[src/rtl/fetch_unit.sv]
`timescale 1ns/1ps
// In-order instruction fetch: credit-limited memory requests, PC tag FIFO and a DEPTH-entry decode FIFO.
// Define FETCH_BYPASS_EN to forward a response straight to decode when the FIFO is empty.
module fetch_unit #(
    parameter int unsigned     XLEN     = 32,
    parameter int unsigned     DEPTH    = 4,
    parameter logic [XLEN-1:0] RESET_PC = '0
) (
    input  logic            clk,
    input  logic            rst,
    output logic            imem_req_valid,
    input  logic            imem_req_ready,
    output logic [XLEN-1:0] imem_req_addr,
    input  logic            imem_rsp_valid,
    input  logic [31:0]     imem_rsp_data,
    input  logic            redirect_valid,
    input  logic [XLEN-1:0] redirect_pc,
    output logic            inst_valid,
    input  logic            inst_ready,
    output logic [31:0]     inst,
    output logic [XLEN-1:0] pc
);

    localparam int unsigned PW = $clog2(DEPTH);
    localparam int unsigned CW = PW + 1;
    localparam logic [CW:0] DEPTH_C = (CW+1)'(DEPTH);

    logic [XLEN-1:0] fetch_pc;
    logic            started;
    logic [CW-1:0]   count;
    logic [CW-1:0]   outstanding;
    logic [CW-1:0]   kill;
    logic [PW-1:0]   wr_ptr, rd_ptr;
    logic [PW-1:0]   tag_wr, tag_rd;
    logic [XLEN-1:0] tag_mem   [DEPTH];
    logic [XLEN-1:0] fifo_pc   [DEPTH];
    logic [31:0]     fifo_inst [DEPTH];

    logic [CW:0]     credit;
    logic [XLEN-1:0] redirect_base;
    logic            req_fire;
    logic            rsp_drop;
    logic            rsp_keep;
    logic            head_valid;
    logic            push;
    logic            pop;

    assign imem_req_addr = fetch_pc;

    // Request credit, response classification and decode-side handshake.
    always_comb begin
        credit         = {1'b0, outstanding} + {1'b0, count};
        imem_req_valid = started && !redirect_valid && (credit < DEPTH_C);
        req_fire       = imem_req_valid && imem_req_ready;
        redirect_base  = redirect_pc & ~XLEN'(3);
        rsp_drop       = imem_rsp_valid && (kill != '0);
        rsp_keep       = imem_rsp_valid && (kill == '0) && !redirect_valid;
        head_valid     = (count != '0);
        push           = rsp_keep;
        inst_valid     = head_valid;
        inst           = head_valid ? fifo_inst[rd_ptr] : 32'h0;
        pc             = head_valid ? fifo_pc[rd_ptr] : '0;
`ifdef FETCH_BYPASS_EN
        if (!head_valid && rsp_keep) begin
            inst_valid = 1'b1;
            inst       = imem_rsp_data;
            pc         = tag_mem[tag_rd];
            push       = !inst_ready;
        end
`endif
        pop = head_valid && inst_ready && !redirect_valid;
    end

    // Control state: PC, counters and pointers; a redirect flushes everything still owed.
    always_ff @(posedge clk or negedge rst) begin
        if (!rst) begin
            started     <= 1'b0;
            fetch_pc    <= RESET_PC;
            outstanding <= '0;
            kill        <= '0;
            count       <= '0;
            wr_ptr      <= '0;
            rd_ptr      <= '0;
            tag_wr      <= '0;
            tag_rd      <= '0;
        end else begin
            started     <= 1'b1;
            outstanding <= outstanding + CW'(req_fire) - CW'(imem_rsp_valid);
            if (redirect_valid) begin
                fetch_pc <= redirect_base;
                kill     <= outstanding + CW'(req_fire) - CW'(imem_rsp_valid);
                count    <= '0;
                wr_ptr   <= '0;
                rd_ptr   <= '0;
                tag_wr   <= '0;
                tag_rd   <= '0;
            end else begin
                if (req_fire) begin
                    fetch_pc <= fetch_pc + XLEN'(4);
                    tag_wr   <= tag_wr + PW'(1);
                end
                if (rsp_drop) kill   <= kill - CW'(1);
                if (rsp_keep) tag_rd <= tag_rd + PW'(1);
                if (push)     wr_ptr <= wr_ptr + PW'(1);
                if (pop)      rd_ptr <= rd_ptr + PW'(1);
                count <= count + CW'(push) - CW'(pop);
            end
        end
    end

    // Storage arrays; outputs are masked while empty so stale contents never show.
    always_ff @(posedge clk) begin
        if (req_fire) tag_mem[tag_wr] <= fetch_pc;
        if (push) begin
            fifo_pc[wr_ptr]   <= tag_mem[tag_rd];
            fifo_inst[wr_ptr] <= imem_rsp_data;
        end
    end

endmodule

[config.mk]
export PLATFORM = asap7
export DESIGN_NAME = fetch_unit
export DESIGN_NICKNAME = d
export VERILOG_FILES = /design/src/rtl/fetch_unit.sv
export SDC_FILE = /design/constraint.sdc
export NUM_CORES = 1
export LEC_CHECK = 0
export BUFFER_PORTS_ARGS = -buffer_cell BUFx2_ASAP7_75t_R
export CORE_UTILIZATION = 39
export CORNER = TC
export CTS_CLUSTER_DIAMETER = 25
export DETAILED_ROUTE_END_ITERATION = 8
export PLACE_DENSITY = 0.6
export SLEW_MARGIN = 10
export SYNTH_ARGS = -nofsm -noshare
export SYNTH_HDL_FRONTEND = slang
export SYNTH_SLANG_ARGS = --single-unit
[constraint.sdc]
# times in ps, capacitances in fF
create_clock -name clk -period 360 [get_ports clk]
set_input_delay 0 -clock clk [delete_from_list [all_inputs] [get_ports clk]]
set_output_delay 0 -clock clk [all_outputs]
set_load 2 [all_outputs]
# Word-level counts from Yosys, hierarchy flattened
# Memory sizes are Yosys's and may differ from the RTL's.
# Index checks and enable logic that the tools add are counted.
[classes]
add_sub_neg = 11
n_lt_le_gt_ge = 1
n_mux = 19
reduce_logical = 16
[op_table]
columns = ["cell", "n"]
rows = [
  ["$mux W32", 4],
  ["$add A32 B3 Y32 const B", 1],
  ["$mux W2", 8],
  ["$mux W3", 3],
  ["$add A2 B1 Y2 const B", 4],
  ["$logic_and A1 B1 Y1", 8],
  ["$reduce_bool A2 Y1", 4],
  ["$add A3 B1 Y3", 2],
  ["$reduce_bool A3 Y1", 2],
  ["$sub A3 B1 Y3", 2],
  ["$add A3 B3 Y4", 1],
  ["$lt A4 B3 Y1 const B", 1],
  ["$mux W1", 4],
  ["$logic_not A3 Y1", 1],
  ["$sub A3 B1 Y3 const B", 1],
  ["$logic_not A1 Y1", 1],
]
[word_totals]
regBits = 50
mem_bits_rw = 384
inputBits = 70
out_inout_bits = 98
wordCells = 59
memories = 3
[memory_table]
columns = ["memory", "words", "word_bits", "rd", "rd_ports_with_merged_regs", "wr", "line", "rtl"]
rows = [
  ["fifo_inst", 4, 32, 1, 0, 1, "37", "logic [31:0] fifo_inst [DEPTH];"],
  ["fifo_pc", 4, 32, 1, 0, 1, "36", "logic [XLEN-1:0] fifo_pc [DEPTH];"],
  ["tag_mem", 4, 32, 1, 0, 1, "35", "logic [XLEN-1:0] tag_mem [DEPTH];"],
]

# Depth between registers and ports, before layout
# Gate-level depths: netlist of run 1.
[depth]
depth_word = 7
mapped_depth = 11
ltp_nobuf = 10

# Worst setup path before layout of run 1
# OpenSTA, ideal clock, no wires.
[synth_timing]
path_type = "register -> register"
from = "register count[1]"
to = "register kill[2]"
arrival_ps = 343.3
required_ps = 339.4
path_slack_ps = -3.9
stages_incl_launch_ff = 12
period_less_slack_ps = 363.9
cell_sequence = "DFFASRHQNx1 BUFx2 OAI22x1 AO211x2 INVx2 AND2x2 XNOR2x2 NOR2x1 FAx1 XNOR2x2 XNOR2x2 AO22x1"
[synth_between]
elab_chain_len = 7
[synth_rtl]
columns = ["item", "line", "rtl"]
rows = [
  ["start: declaration", "30", "logic [CW-1:0] count;"],
  ["start signal: assignment", "106", "count <= count + CW'(push) - CW'(pop);"],
  ["$add A3 B3 Y4", "52", "credit = {1'b0, outstanding} + {1'b0, count};"],
  ["$lt A4 B3 Y1", "53", "imem_req_valid = started && !redirect_valid && (credit < DEPTH_C);"],
  ["$logic_and A1 B1 Y1", "53", ""],
  ["$logic_and A1 B1 Y1", "54", "req_fire = imem_req_valid && imem_req_ready;"],
  ["$add A3 B1 Y3", "91", "kill <= outstanding + CW'(req_fire) - CW'(imem_rsp_valid);"],
  ["$sub A3 B1 Y3", "91", ""],
  ["$mux W3", "89", "if (redirect_valid) begin"],
  ["end signal: assignment", "91", ""],
  ["end signal: assignment", "102", "if (rsp_drop) kill <= kill - CW'(1);"],
  ["end: declaration", "32", "logic [CW-1:0] kill;"],
]
# Every way passes these cells.
# A chain may end at the register's enable or synchronous reset.

# Worst setup path after layout of run 1
[layout_timing]
from = "register rd_ptr[0]"
to = "output pc[8]"
[layout_between]
elab_chain_len = 2
[layout_rtl]
columns = ["item", "line", "rtl"]
rows = [
  ["start: declaration", "33", "logic [PW-1:0] wr_ptr, rd_ptr;"],
  ["start signal: assignment", "105", "if (pop) rd_ptr <= rd_ptr + PW'(1);"],
  ["$mem_v2 Z4 W32", "--", ""],
  ["$mux W32", "62", "pc = head_valid ? fifo_pc[rd_ptr] : '0;"],
  ["end: declaration", "21", "output logic [XLEN-1:0] pc"],
]
# Every way passes these cells.

==> impl_metrics.sql, run 1 <==
INSERT INTO impl_metrics (metric_group, metric, value, unit) VALUES
('clock_network', 'clock-sinks', '416', ''),
('critical_path', 'critical_path_arrival', '353', 'ps'),
('route', 'detail_route.drc_violations', '0', ''),
('timing', 'hold-worst-slack', '2.71', 'ps'),
('logic_synthesis', 'synth.distinct_cells', '38', ''),
('critical_path', 'r2r_setup_slack', '10', 'ps'),
('logic_synthesis', 'post_synth_main_area_contributors', 'DFFHQNx1_ASAP7_75t_R, OA21x2_ASAP7_75t_R, NAND2x1_ASAP7_75t_R', ''),
('power_and_ir_drop', 'vdd_ir_drop_max', '0.00777', 'V'),
('global_routing', 'grt_util_all_layers', '8.76', '%'),
('route', 'wire_length_reported_by_the_detailed_router', '6.38', 'mm'),
('logic_synthesis', 'post_synth_inst_count', '2249', ''),
('clock_network', 'cts-buffers-inserted', '25', ''),
('cells_and_area', 'fin_nets', '2797', ''),
('logic_synthesis', 'postSynthRegisterBits', '416', ''),
('die', 'floorplan.die.height', '29.1', 'um'),
('logic_synthesis', 'syn-cell-area', '287', 'um^2'),
('power_and_ir_drop', 'leakage', '333', 'nW'),
('timing', 'timing.final.ws_setup', '7.07', 'ps'),
('die', 'starting_density', '39.2', '%'),
('place', 'place.port_buffers', '161', ''),
('die', 'boundaryPins', '168', ''),
('logic_synthesis', 'ys_dominant_reg_cell', 'DFFHQNx1_ASAP7_75t_R', ''),
('cells_and_area', 'utilization', '46.6', '%'),
('route', 'drt-initial-drc-count', '420', ''),
('route', 'wire_per_inst', '2.13', 'um'),
('worst_hold_path', 'hold_class', 'primary input to asynchronous set/reset pin', ''),
('timing', 'layout_worst_path_cycle_share', '98.0', '%'),
('run_status', 'status', 'finished clean', ''),
('critical_path', 'worst_setup_path_end_kind', 'output pin', ''),
('timing', 'max_freq', '2830', 'MHz'),
('place', 'post-place-ws', '16.0', 'ps'),
('die', 'die_width', '29.1', 'um'),
('die', 'rows', '100', ''),
('critical_path', 'critical_path_rt', '360', 'ps'),
('place', 'routabilityCongestion', '0.543', ''),
('cells_and_area', 'seqCellArea', '126', 'um^2'),
('clock_network', 'insertion_delay', '97', 'ps'),
('logic_synthesis', 'synth.avg_cell_area', '0.128', 'um^2'),
('die', 'die_ar', '849', 'um^2'),
('logic_synthesis', 'yosysTopAreaCell', 'DFFHQNx1_ASAP7_75t_R', ''),
('critical_path', 'critPathMaxFanout', '52', ''),
('place', 'hpwlAfterDp', '3.99', 'mm'),
('job', 'maxCapViolations', '0', ''),
('clock_network', 'h-tree-depth', '1', ''),
('timing', 'final-setup-viol-count', '0', ''),
('logic_synthesis', 'most_common_cell_in_the_synthesized_netlist', 'DFFHQNx1_ASAP7_75t_R', ''),
('route', 'num_vias', '20700', ''),
('timing', 'slew_headroom', '32.5', '%'),
('clock_network', 'path_clk_slew', '16', 'ps'),
('logic_synthesis', 'seq_area_frac_synth', '43.7', '%'),
('route', 'detailed_routing_iteration_count_for_the_pre_antenna_repair_pass', '4', ''),
('logic_synthesis', 'synthDominantCellAreaShare', '37.4', '%'),
('clock_network', 'clk_path_buf_depth', '3', ''),
('clock_network', 'cts_tree', 'built', ''),
('die', 'core-area', '732', 'um^2'),
('cells_and_area', 'diodes', '0', ''),
('clock_network', 'clk_root_buffer_cell', 'BUFx8_ASAP7_75t_R', ''),
('critical_path', 'critical_path.startpoint_type', 'flip-flop', ''),
('cells_and_area', 'syn2layout_area_growth', '18.6', '%'),
('logic_synthesis', 'synthesis.yosys.warnings', '1', ''),
('timing', 'timing.clock.skew', '8.79', 'ps'),
('global_routing', 'grt_remaining_overflow', '0', ''),
('global_routing', 'vias_in_the_first_global_route', '19500', ''),
('power_and_ir_drop', 'cellPowerDensity', '15400', 'mW/mm^2'),
('cells_and_area', 'drive_above_1_share', '46.7', '%'),
('timing', 'slew_viol_final', '0', ''),
('logic_synthesis', 'postSynth.asyncResetShare', '11.5', '%'),
('logic_synthesis', 'synth_commonest_cells', 'DFFHQNx1_ASAP7_75t_R, NAND2x1_ASAP7_75t_R, OA21x2_ASAP7_75t_R', ''),
('timing', 'clock_period_minus_final_worst_setup_slack', '353', 'ps'),
('route', 'vias_per_cell', '6.92', ''),
('global_routing', 'grt_pass1_wl', '9.96', 'mm'),
('cells_and_area', 'multi_input_comb_area', '137', 'um^2'),
('route', 'ant_nets', '0', ''),
('timing', 'final_hold_viol_count', '0', ''),
('global_routing', 'grt_start_max_net_pins', '71', ''),
('critical_path', 'worstSetupPathType', 'flip-flop to output pin', ''),
('cells_and_area', 'layout.filler_cells', '3579', ''),
('timing', 'tightest_slew', '216', 'ps');
## routing by layer
layer / part of all wire, % / wire [um] / GRT usage, % / vias up
M1: - / - / - / 8255
M3: 47 / 3000 / 17.5 / 939
M4: 7.6 / 488 / 1.66 / 117
M7: 0 / 0 / 0 / -
M6: 0 / 0 / 0 / 0
M2: 43 / 2770 / 22.3 / 11400
M5: 1.8 / 116 / 1.13 / 0
## where the power goes
part | leakage, nW | switching [mW] | total, mW | internal (mW)
registers | 88.9 | 0.187 | 2.10 | 1.91
clock network | 17.6 | 0.511 | 1.15 | 0.634
logic | 227 | 0.938 | 2.00 | 1.07
total | 333 | 1.64 | 5.25 | 3.61
## path summary, 6_finish.rpt
check,from,to,cells past startpoint
setup / recovery,rd_ptr[0],pc[8],6
min in group clk,redirect_pc[23],imem_req_addr[23],7
setup reg to reg,count[1],kill[2],11
max in group asynchronous,rst,imem_req_addr[9],5
hold / removal,rst,started,5
hold reg to reg,tag_mem[2][30],tag_mem[2][30],1
## sequential cells by signal, indices dropped and copies added, names as in the netlist
register       count
fifo_inst        128
tag_rd             2
outstanding        3
tag_mem          120
wr_ptr             2
tag_wr             2
count              3
rd_ptr             2
imem_req_addr     30
kill               3
started            1
fifo_pc          120
## critical path, stage by stage, from the launching register on
cell                     delay [ps]
DFFASRHQNx1_ASAP7_75t_R          60
BUFx6f_ASAP7_75t_R               27
BUFx6f_ASAP7_75t_R               32
NAND2x1_ASAP7_75t_R              32
OA211x2_ASAP7_75t_R              31
OA21x2_ASAP7_75t_R               22
BUFx2_ASAP7_75t_R                21
## cell type report
class                   count  area share (%)
clock buffers              36            3.08
repair buffers            589            13.5
tie cells                  53           0.680
flip-flops and latches    416            36.8
inverters                 235            3.02
multi-input cells        1405            40.3
clock inverters             8           0.428
well taps                 251            2.15
## per-stage QoR
| step | total power [mW] | instance area [um^2] | setup TNS [ps] | instances |
|---|---|---|---|---|
| floorplan | 3.63 | 290 | 0 | 2300 |
| global placement | 4.00 | 304 | 0 | 2611 |
| detailed placement | 4.03 | 304 | 0 | 2611 |
| CTS | 5.26 | 340 | 0 | 2991 |
| global route | 5.42 | 341 | -11.0 | 2993 |
| finish | 5.25 | 341 | 0 | 2993 |
## cells by family after synthesis
| family | count (synthesis) | share of synthesized area [%] |
|---|---|---|
| compound gates | 717 | 25.8 |
| simple gates | 665 | 20.6 |
| buf+inv | 426 | 8.57 |
| flops | 416 | 43.7 |
| xor+xnor | 21 | 1.18 |
| fa+ha+maj | 2 | 0.142 |
| other cells | 2 | 0.0305 |
## placed cells by master (no fill, tap or decap), drive strengths merged
cell       count
BUF          625
NAND3          2
OA21         250
AO21         220
OR4           10
INV          240
AOI21         61
AO32          11
XNOR2         19
AO211          1
OA211        160
AO22           3
TIELO          4
AND4          17
NOR3           2
AND2         141
NOR2         103
FA             2
AOI211         1
AND3           9
OR3           18
OA22           1
CKINVDC        3
OAI22          1
DFFASRHQN     48
AND5           3
XOR2           2
NAND2        286
DFFHQN       368
TIEHI         49
OR2           69
OR5            5
AO221          8
## timing repair
item | CTS | global route
setup buffers | 1 | 1
hold buffers | 335 | 0
gates resized for setup | 6 | 7
setup endpoints to repair | 63 | 44
endpoints found under the hold margin | 221 | 0
cloned | 0 | 1
pin swaps | 0 | 7
Power figures use the tool's default switching activity.
==> run 2, diff against run 1 <==
--- a/config.mk
+++ b/config.mk
@@ -11,6 +11,7 @@
 export CTS_CLUSTER_DIAMETER = 25
 export DETAILED_ROUTE_END_ITERATION = 8
 export PLACE_DENSITY = 0.6
+export RECOVER_POWER = 50
 export SLEW_MARGIN = 10
 export SYNTH_ARGS = -nofsm -noshare
 export SYNTH_HDL_FRONTEND = slang
==> run 2 against run 1 <==
Compared with the run above:
- sequential share of layout area hardly changed
- critical endpoint unchanged
- non-clock buffer count stayed put
- total power hardly changed
==> impl_metrics.sql, run 2 (synthesis results as in run 1) <==
INSERT INTO impl_metrics (metric_group, metric, value, unit) VALUES
('clock_network', 'cts-buffers-inserted', '25', ''),
('worst_hold_path', 'hold_class', 'primary input to asynchronous set/reset pin', ''),
('die', 'floorplan.die.height', '29.1', 'um'),
('global_routing', 'vias_in_the_first_global_route', '19500', ''),
('power_and_ir_drop', 'leakage', '333', 'nW'),
('timing', 'slew_viol_final', '0', ''),
('route', 'wire_length_reported_by_the_detailed_router', '6.38', 'mm'),
('global_routing', 'grt_remaining_overflow', '0', ''),
('route', 'ant_nets', '0', ''),
('critical_path', 'critical_path_arrival', '353', 'ps'),
('clock_network', 'clk_path_buf_depth', '3', ''),
('cells_and_area', 'seqCellArea', '126', 'um^2'),
('cells_and_area', 'drive_above_1_share', '46.7', '%'),
('clock_network', 'clock-sinks', '416', ''),
('run_status', 'status', 'finished clean', ''),
('clock_network', 'h-tree-depth', '1', ''),
('timing', 'timing.clock.skew', '8.79', 'ps'),
('timing', 'layout_worst_path_cycle_share', '98.1', '%'),
('place', 'place.port_buffers', '161', ''),
('critical_path', 'critPathMaxFanout', '52', ''),
('critical_path', 'worst_setup_path_end_kind', 'output pin', ''),
('timing', 'slew_headroom', '33.1', '%'),
('timing', 'tightest_slew', '214', 'ps'),
('timing', 'clock_period_minus_final_worst_setup_slack', '353', 'ps'),
('global_routing', 'grt_pass1_wl', '9.96', 'mm'),
('route', 'detailed_routing_iteration_count_for_the_pre_antenna_repair_pass', '4', ''),
('die', 'die_width', '29.1', 'um'),
('die', 'starting_density', '39.2', '%'),
('place', 'routabilityCongestion', '0.543', ''),
('route', 'vias_per_cell', '6.92', ''),
('critical_path', 'crit_slowest_cell', 'DFFASRHQNx1_ASAP7_75t_R', ''),
('power_and_ir_drop', 'cellPowerDensity', '15400', 'mW/mm^2'),
('route', 'detail_route.drc_violations', '0', ''),
('job', 'maxCapViolations', '0', ''),
('global_routing', 'grt_start_max_net_pins', '71', ''),
('critical_path', 'critical_path_rt', '360', 'ps'),
('power_and_ir_drop', 'report.power.total', '5.24', 'mW'),
('route', 'num_vias', '20700', ''),
('critical_path', 'worstSetupPathType', 'flip-flop to output pin', ''),
('place', 'hpwlAfterDp', '3.99', 'mm'),
('clock_network', 'clk_root_buffer_cell', 'BUFx8_ASAP7_75t_R', ''),
('cells_and_area', 'utilization', '46.5', '%'),
('critical_path', 'critical_path.startpoint_type', 'flip-flop', ''),
('cells_and_area', 'biggest_register', 'fifo_inst', ''),
('die', 'die_ar', '849', 'um^2'),
('critical_path', 'crit_path_max_incr_delay', '60', 'ps'),
('cells_and_area', 'layout.filler_cells', '3584', ''),
('route', 'drt-initial-drc-count', '407', ''),
('cells_and_area', 'multi_input_comb_area', '137', 'um^2'),
('die', 'boundaryPins', '168', ''),
('clock_network', 'insertion_delay', '95', 'ps'),
('power_and_ir_drop', 'vdd_ir_drop_max', '0.00775', 'V'),
('global_routing', 'grt_util_all_layers', '8.76', '%'),
('clock_network', 'cts_tree', 'built', ''),
('cells_and_area', 'mostFrequentLayoutCell', 'BUFx2_ASAP7_75t_R', ''),
('timing', 'final_hold_viol_count', '0', ''),
('cells_and_area', 'number_of_flip_flops_under_the_largest_register_name', '128', ''),
('timing', 'final-setup-viol-count', '0', ''),
('cells_and_area', 'syn2layout_area_growth', '18.5', '%'),
('die', 'rows', '100', ''),
('timing', 'max_freq', '2830', 'MHz'),
('route', 'wire_per_inst', '2.13', 'um'),
('die', 'core-area', '732', 'um^2'),
('cells_and_area', 'fin_nets', '2797', ''),
('cells_and_area', 'diodes', '0', ''),
('critical_path', 'cpMostUsedCell', 'BUFx6f_ASAP7_75t_R', ''),
('critical_path', 'path_cells', 'BUFx6f > BUFx6f > NAND2x1 > OA211x2 > OA21x2 > BUFx2', ''),
('cells_and_area', 'most-common-layout-cells', 'BUFx2_ASAP7_75t_R, DFFHQNx1_ASAP7_75t_R, NAND2x1_ASAP7_75t_R', ''),
('clock_network', 'path_clk_slew', '16', 'ps'),
('cells_and_area', 'top_flop_regs', 'fifo_inst: 128 flops, fifo_pc: 120 flops, tag_mem: 120 flops', '');
-- run 2: changes by cell type in the layout (fill, tap and decap cells not counted) --
cell	delta
BUFx3_ASAP7_75t_R	-20
BUFx2_ASAP7_75t_R	+20
-- run 2: routing by layer --
metal | global-route usage, % | up-vias | wire length, um
M7 | 0 | - | 0
M3 | 17.5 | 949 | 3000
M6 | 0 | 0 | 0
M5 | 1.13 | 0 | 117
M4 | 1.66 | 123 | 491
M1 | - | 8256 | -
M2 | 22.3 | 11400 | 2770
-- run 2: cell type report --
class	count	share of cell area, %
Clock buffer	36	3.08
Clock inverter	8	0.428
Inverter	235	3.03
Multi-Input combinational cell	1405	40.3
Sequential cell	416	36.9
Tap cell	251	2.15
Tie cell	53	0.681
Timing Repair Buffer	589	13.4
-- run 2: path summary, 6_finish.rpt --
kind | to | from | cells past startpoint | slack, ps
max in group asynchronous | imem_req_addr[9] | rst | 5 | 301
hold reg to reg | tag_mem[2][30] | tag_mem[2][30] | 1 | 53
hold / removal | started | rst | 5 | 2
min in group clk | imem_req_addr[2] | redirect_pc[2] | 7 | 7
setup / recovery | pc[8] | rd_ptr[0] | 6 | 7
setup reg to reg | kill[2] | count[1] | 11 | 10
-- run 2: stage by stage --
stage | cells | hold WS [ps] | setup slack (ps) | setup TNS [ps] | instance area [um^2]
3_5_place_dp | 2611 | 30.0 | 16.0 | 0 | 304
6_report | 2993 | 2.19 | 6.97 | 0 | 341
5_1_grt | 2993 | 2.10 | -3.40 | -11.0 | 341
3_3_place_gp | 2611 | 29.5 | 15.9 | 0 | 304
2_1_floorplan | 2300 | -21.2 | 0.689 | 0 | 290
4_1_cts | 2991 | 0.709 | 2.76 | 0 | 340
-- run 2: repair_timing --
item / 4_1_cts / 5_1_grt
pin swaps: 0 / 7
setup endpoints to repair: 63 / 44
gates cloned: 0 / 1
hold endpoints to repair: 221 / 0
resized for setup: 6 / 7
setup buffers: 1 / 1
hold buffers: 335 / 0
-- run 2: power by group --
group          switching (mW)  total [mW]  internal [mW]
registers               0.187        2.10           1.91
logic                   0.938        2.00           1.06
clock network           0.512        1.15          0.634
total                    1.64        5.24           3.61
-- run 2: worst max-delay path: cells and delay by family, from the launching register on --
kind                   cells  cell delay, ps
DFF                        1              60
and+or+nand+nor            1              32
buffers and inverters      3              79
AOI/OAI and AO/OA          2              53
==> run 3, diff against run 2 <==
--- a/config.mk
+++ b/config.mk
@@ -8,6 +8,7 @@
 export BUFFER_PORTS_ARGS = -buffer_cell BUFx2_ASAP7_75t_R
 export CORE_UTILIZATION = 39
 export CORNER = TC
+export CTS_BUF_LIST = BUFx8_ASAP7_75t_R
 export CTS_CLUSTER_DIAMETER = 25
 export DETAILED_ROUTE_END_ITERATION = 8
 export PLACE_DENSITY = 0.6
==> run 3 against run 2 <==
Compared with the run above:
- die area stayed put
- clock skew is 2.2 ps lower
- clock power is 9% lower
- routed wire length is 0.78% higher
- register-to-register slack better by 2 ps
- cell area is 0.79% lower
- final cell count is 0.53% higher
- combinational power hardly changed
- total power is 2.0% lower
- maximum frequency is 1.0% higher
- flip-flop and latch count stayed put
==> impl_metrics.sql, run 3 (synthesis results as in run 1) <==
INSERT INTO impl_metrics (metric_group, metric, value, unit) VALUES
('timing', 'totalNegativeSetupSlack', '0', 'ps'),
('cells_and_area', 'multi_input_comb_area', '137', 'um^2'),
('power_and_ir_drop', 'vdd_ir_drop_max', '0.00655', 'V'),
('critical_path', 'critical_path.startpoint_type', 'flip-flop', ''),
('cells_and_area', 'drive_above_1_share', '45.9', '%'),
('timing', 'clock_period_minus_final_worst_setup_slack', '349', 'ps'),
('route', 'drt-initial-drc-count', '424', ''),
('timing', 'final-setup-viol-count', '0', ''),
('cells_and_area', 'seqCellArea', '126', 'um^2'),
('timing', 'layout_worst_path_cycle_share', '97.1', '%'),
('cells_and_area', 'utilization', '46.2', '%'),
('critical_path', 'cp-startpoint', 'rd_ptr[1]', ''),
('job', 'maxCapViolations', '0', ''),
('timing', 'final_hold_viol_count', '0', ''),
('timing', 'slew_viol_final', '0', ''),
('global_routing', 'grt_pass1_wl', '10.1', 'mm'),
('timing', 'slew_headroom', '32.6', '%'),
('place', 'placedInstanceArea', '304', 'um^2'),
('die', 'rows', '100', ''),
('route', 'num_vias', '20900', ''),
('worst_hold_path', 'worst_hold_startpoint', 'imem_rsp_data[28]', ''),
('place', 'routabilityCongestion', '0.543', ''),
('cells_and_area', 'fin_nets', '2794', ''),
('die', 'die_width', '29.1', 'um'),
('cells_and_area', 'mostFrequentLayoutCell', 'BUFx2_ASAP7_75t_R', ''),
('die', 'core-area', '732', 'um^2'),
('global_routing', 'vias_in_the_first_global_route', '19700', ''),
('route', 'wire_per_inst', '2.14', 'um'),
('die', 'die_ar', '849', 'um^2'),
('timing', 'tightest_slew', '216', 'ps'),
('worst_hold_path', 'hold_class', 'primary input to flip-flop', ''),
('critical_path', 'critical_path_arrival', '349', 'ps'),
('die', 'starting_density', '39.2', '%'),
('cells_and_area', 'diodes', '0', ''),
('power_and_ir_drop', 'report.power.total', '5.14', 'mW'),
('global_routing', 'grt_util_all_layers', '8.92', '%'),
('power_and_ir_drop', 'leakage', '328', 'nW'),
('cells_and_area', 'biggest_register', 'fifo_inst', ''),
('cells_and_area', 'syn2layout_area_growth', '17.6', '%'),
('place', 'dp.cells', '2611', ''),
('clock_network', 'clk_root_buffer_cell', 'BUFx8_ASAP7_75t_R', ''),
('clock_network', 'clock-sinks', '416', ''),
('critical_path', 'worst_setup_path_end_kind', 'output pin', ''),
('place', 'post-place-ws', '16.0', 'ps'),
('power_and_ir_drop', 'cellPowerDensity', '15200', 'mW/mm^2'),
('cells_and_area', 'top_flop_regs', 'fifo_inst: 128 flops, fifo_pc: 120 flops, tag_mem: 120 flops', ''),
('cells_and_area', 'layout.filler_cells', '3645', ''),
('place', 'place.port_buffers', '161', ''),
('cells_and_area', 'layout_cells_excl_fill', '3009', ''),
('route', 'wire_length_reported_by_the_detailed_router', '6.43', 'mm'),
('clock_network', 'path_clk_slew', '15', 'ps'),
('die', 'floorplan.die.height', '29.1', 'um'),
('route', 'ant_nets', '0', ''),
('cells_and_area', 'number_of_flip_flops_under_the_largest_register_name', '128', ''),
('critical_path', 'critical_path_rt', '360', 'ps'),
('cells_and_area', 'post-route-cell-area', '338', 'um^2'),
('clock_network', 'insertion_delay', '89', 'ps'),
('route', 'detailed_routing_iteration_count_for_the_pre_antenna_repair_pass', '4', ''),
('clock_network', 'clk_path_buf_depth', '3', ''),
('critical_path', 'critPathMaxFanout', '39', ''),
('clock_network', 'cts-buffers-inserted', '52', ''),
('route', 'vias_per_cell', '6.95', ''),
('route', 'detail_route.drc_violations', '0', ''),
('timing', 'max_freq', '2860', 'MHz'),
('clock_network', 'h-tree-depth', '2', ''),
('run_status', 'status', 'finished clean', ''),
('timing', 'timing.final.ws_setup', '10.6', 'ps'),
('die', 'boundaryPins', '168', ''),
('timing', 'timing.clock.skew', '6.57', 'ps'),
('clock_network', 'cts_tree', 'built', ''),
('place', 'hpwlAfterDp', '3.99', 'mm'),
('critical_path', 'crit-reg2reg-launch', 'count[1]', ''),
('global_routing', 'grt_start_max_net_pins', '71', ''),
('timing', 'hold-worst-slack', '6.13', 'ps'),
('global_routing', 'grt_remaining_overflow', '0', ''),
('cells_and_area', 'most-common-layout-cells', 'BUFx2_ASAP7_75t_R, DFFHQNx1_ASAP7_75t_R, NAND2x1_ASAP7_75t_R', ''),
('critical_path', 'worstSetupPathType', 'flip-flop to output pin', '');
==> run 3: worst max-delay path, cell delays in order (launching register included) <==
cell and delay, ps:
DFFASRHQNx1_ASAP7_75t_R 68, INVx2_ASAP7_75t_R 13, BUFx4_ASAP7_75t_R 45, OA211x2_ASAP7_75t_R 64, OA21x2_ASAP7_75t_R 27, BUFx2_ASAP7_75t_R 23
==> run 3: repair_timing <==
item	in CTS	in global routing
endpoints found under the hold margin	220	0
pin swaps	0	4
hold buffers	305	0
cloned	0	1
gates resized for setup	4	5
setup buffers	1	1
endpoints found under the setup margin	63	50
==> run 3: path summary, 6_finish.rpt <==
path / endpoint / slack, ps / depth (start not counted)
max: pc[19] / 11 / 5
min: fifo_inst[0][28] / 6 / 6
max reg2reg: kill[2] / 12 / 11
min reg2reg: tag_mem[2][30] / 53 / 1
max in group asynchronous: imem_req_addr[10] / 297 / 5
min in group asynchronous: started / 11 / 5
==> run 3: per-layer routing <==
metal | GRT usage, % | wire length, um | vias up
M4 | 2.20 | 558 | 162
M3 | 17.6 | 2990 | 1011
M7 | 0 | 0 | -
M1 | - | - | 8269
M6 | 0 | 0 | 0
M5 | 1.41 | 128 | 0
M2 | 22.2 | 2750 | 11500
==> run 3: area by class of cell <==
class,count,area share (%)
Tap cell,251,2.17
Timing Repair Buffer,559,12.9
Inverter,235,3.05
Clock buffer,58,3.00
Multi-Input combinational cell,1405,40.6
Sequential cell,416,37.2
Tie cell,53,0.686
Clock inverter,32,0.445
==> run 3: power breakdown <==
part / switching, mW / total (mW) / internal (mW)
logic: 0.933 / 1.99 / 1.06
clock network: 0.488 / 1.05 / 0.560
registers: 0.187 / 2.10 / 1.91
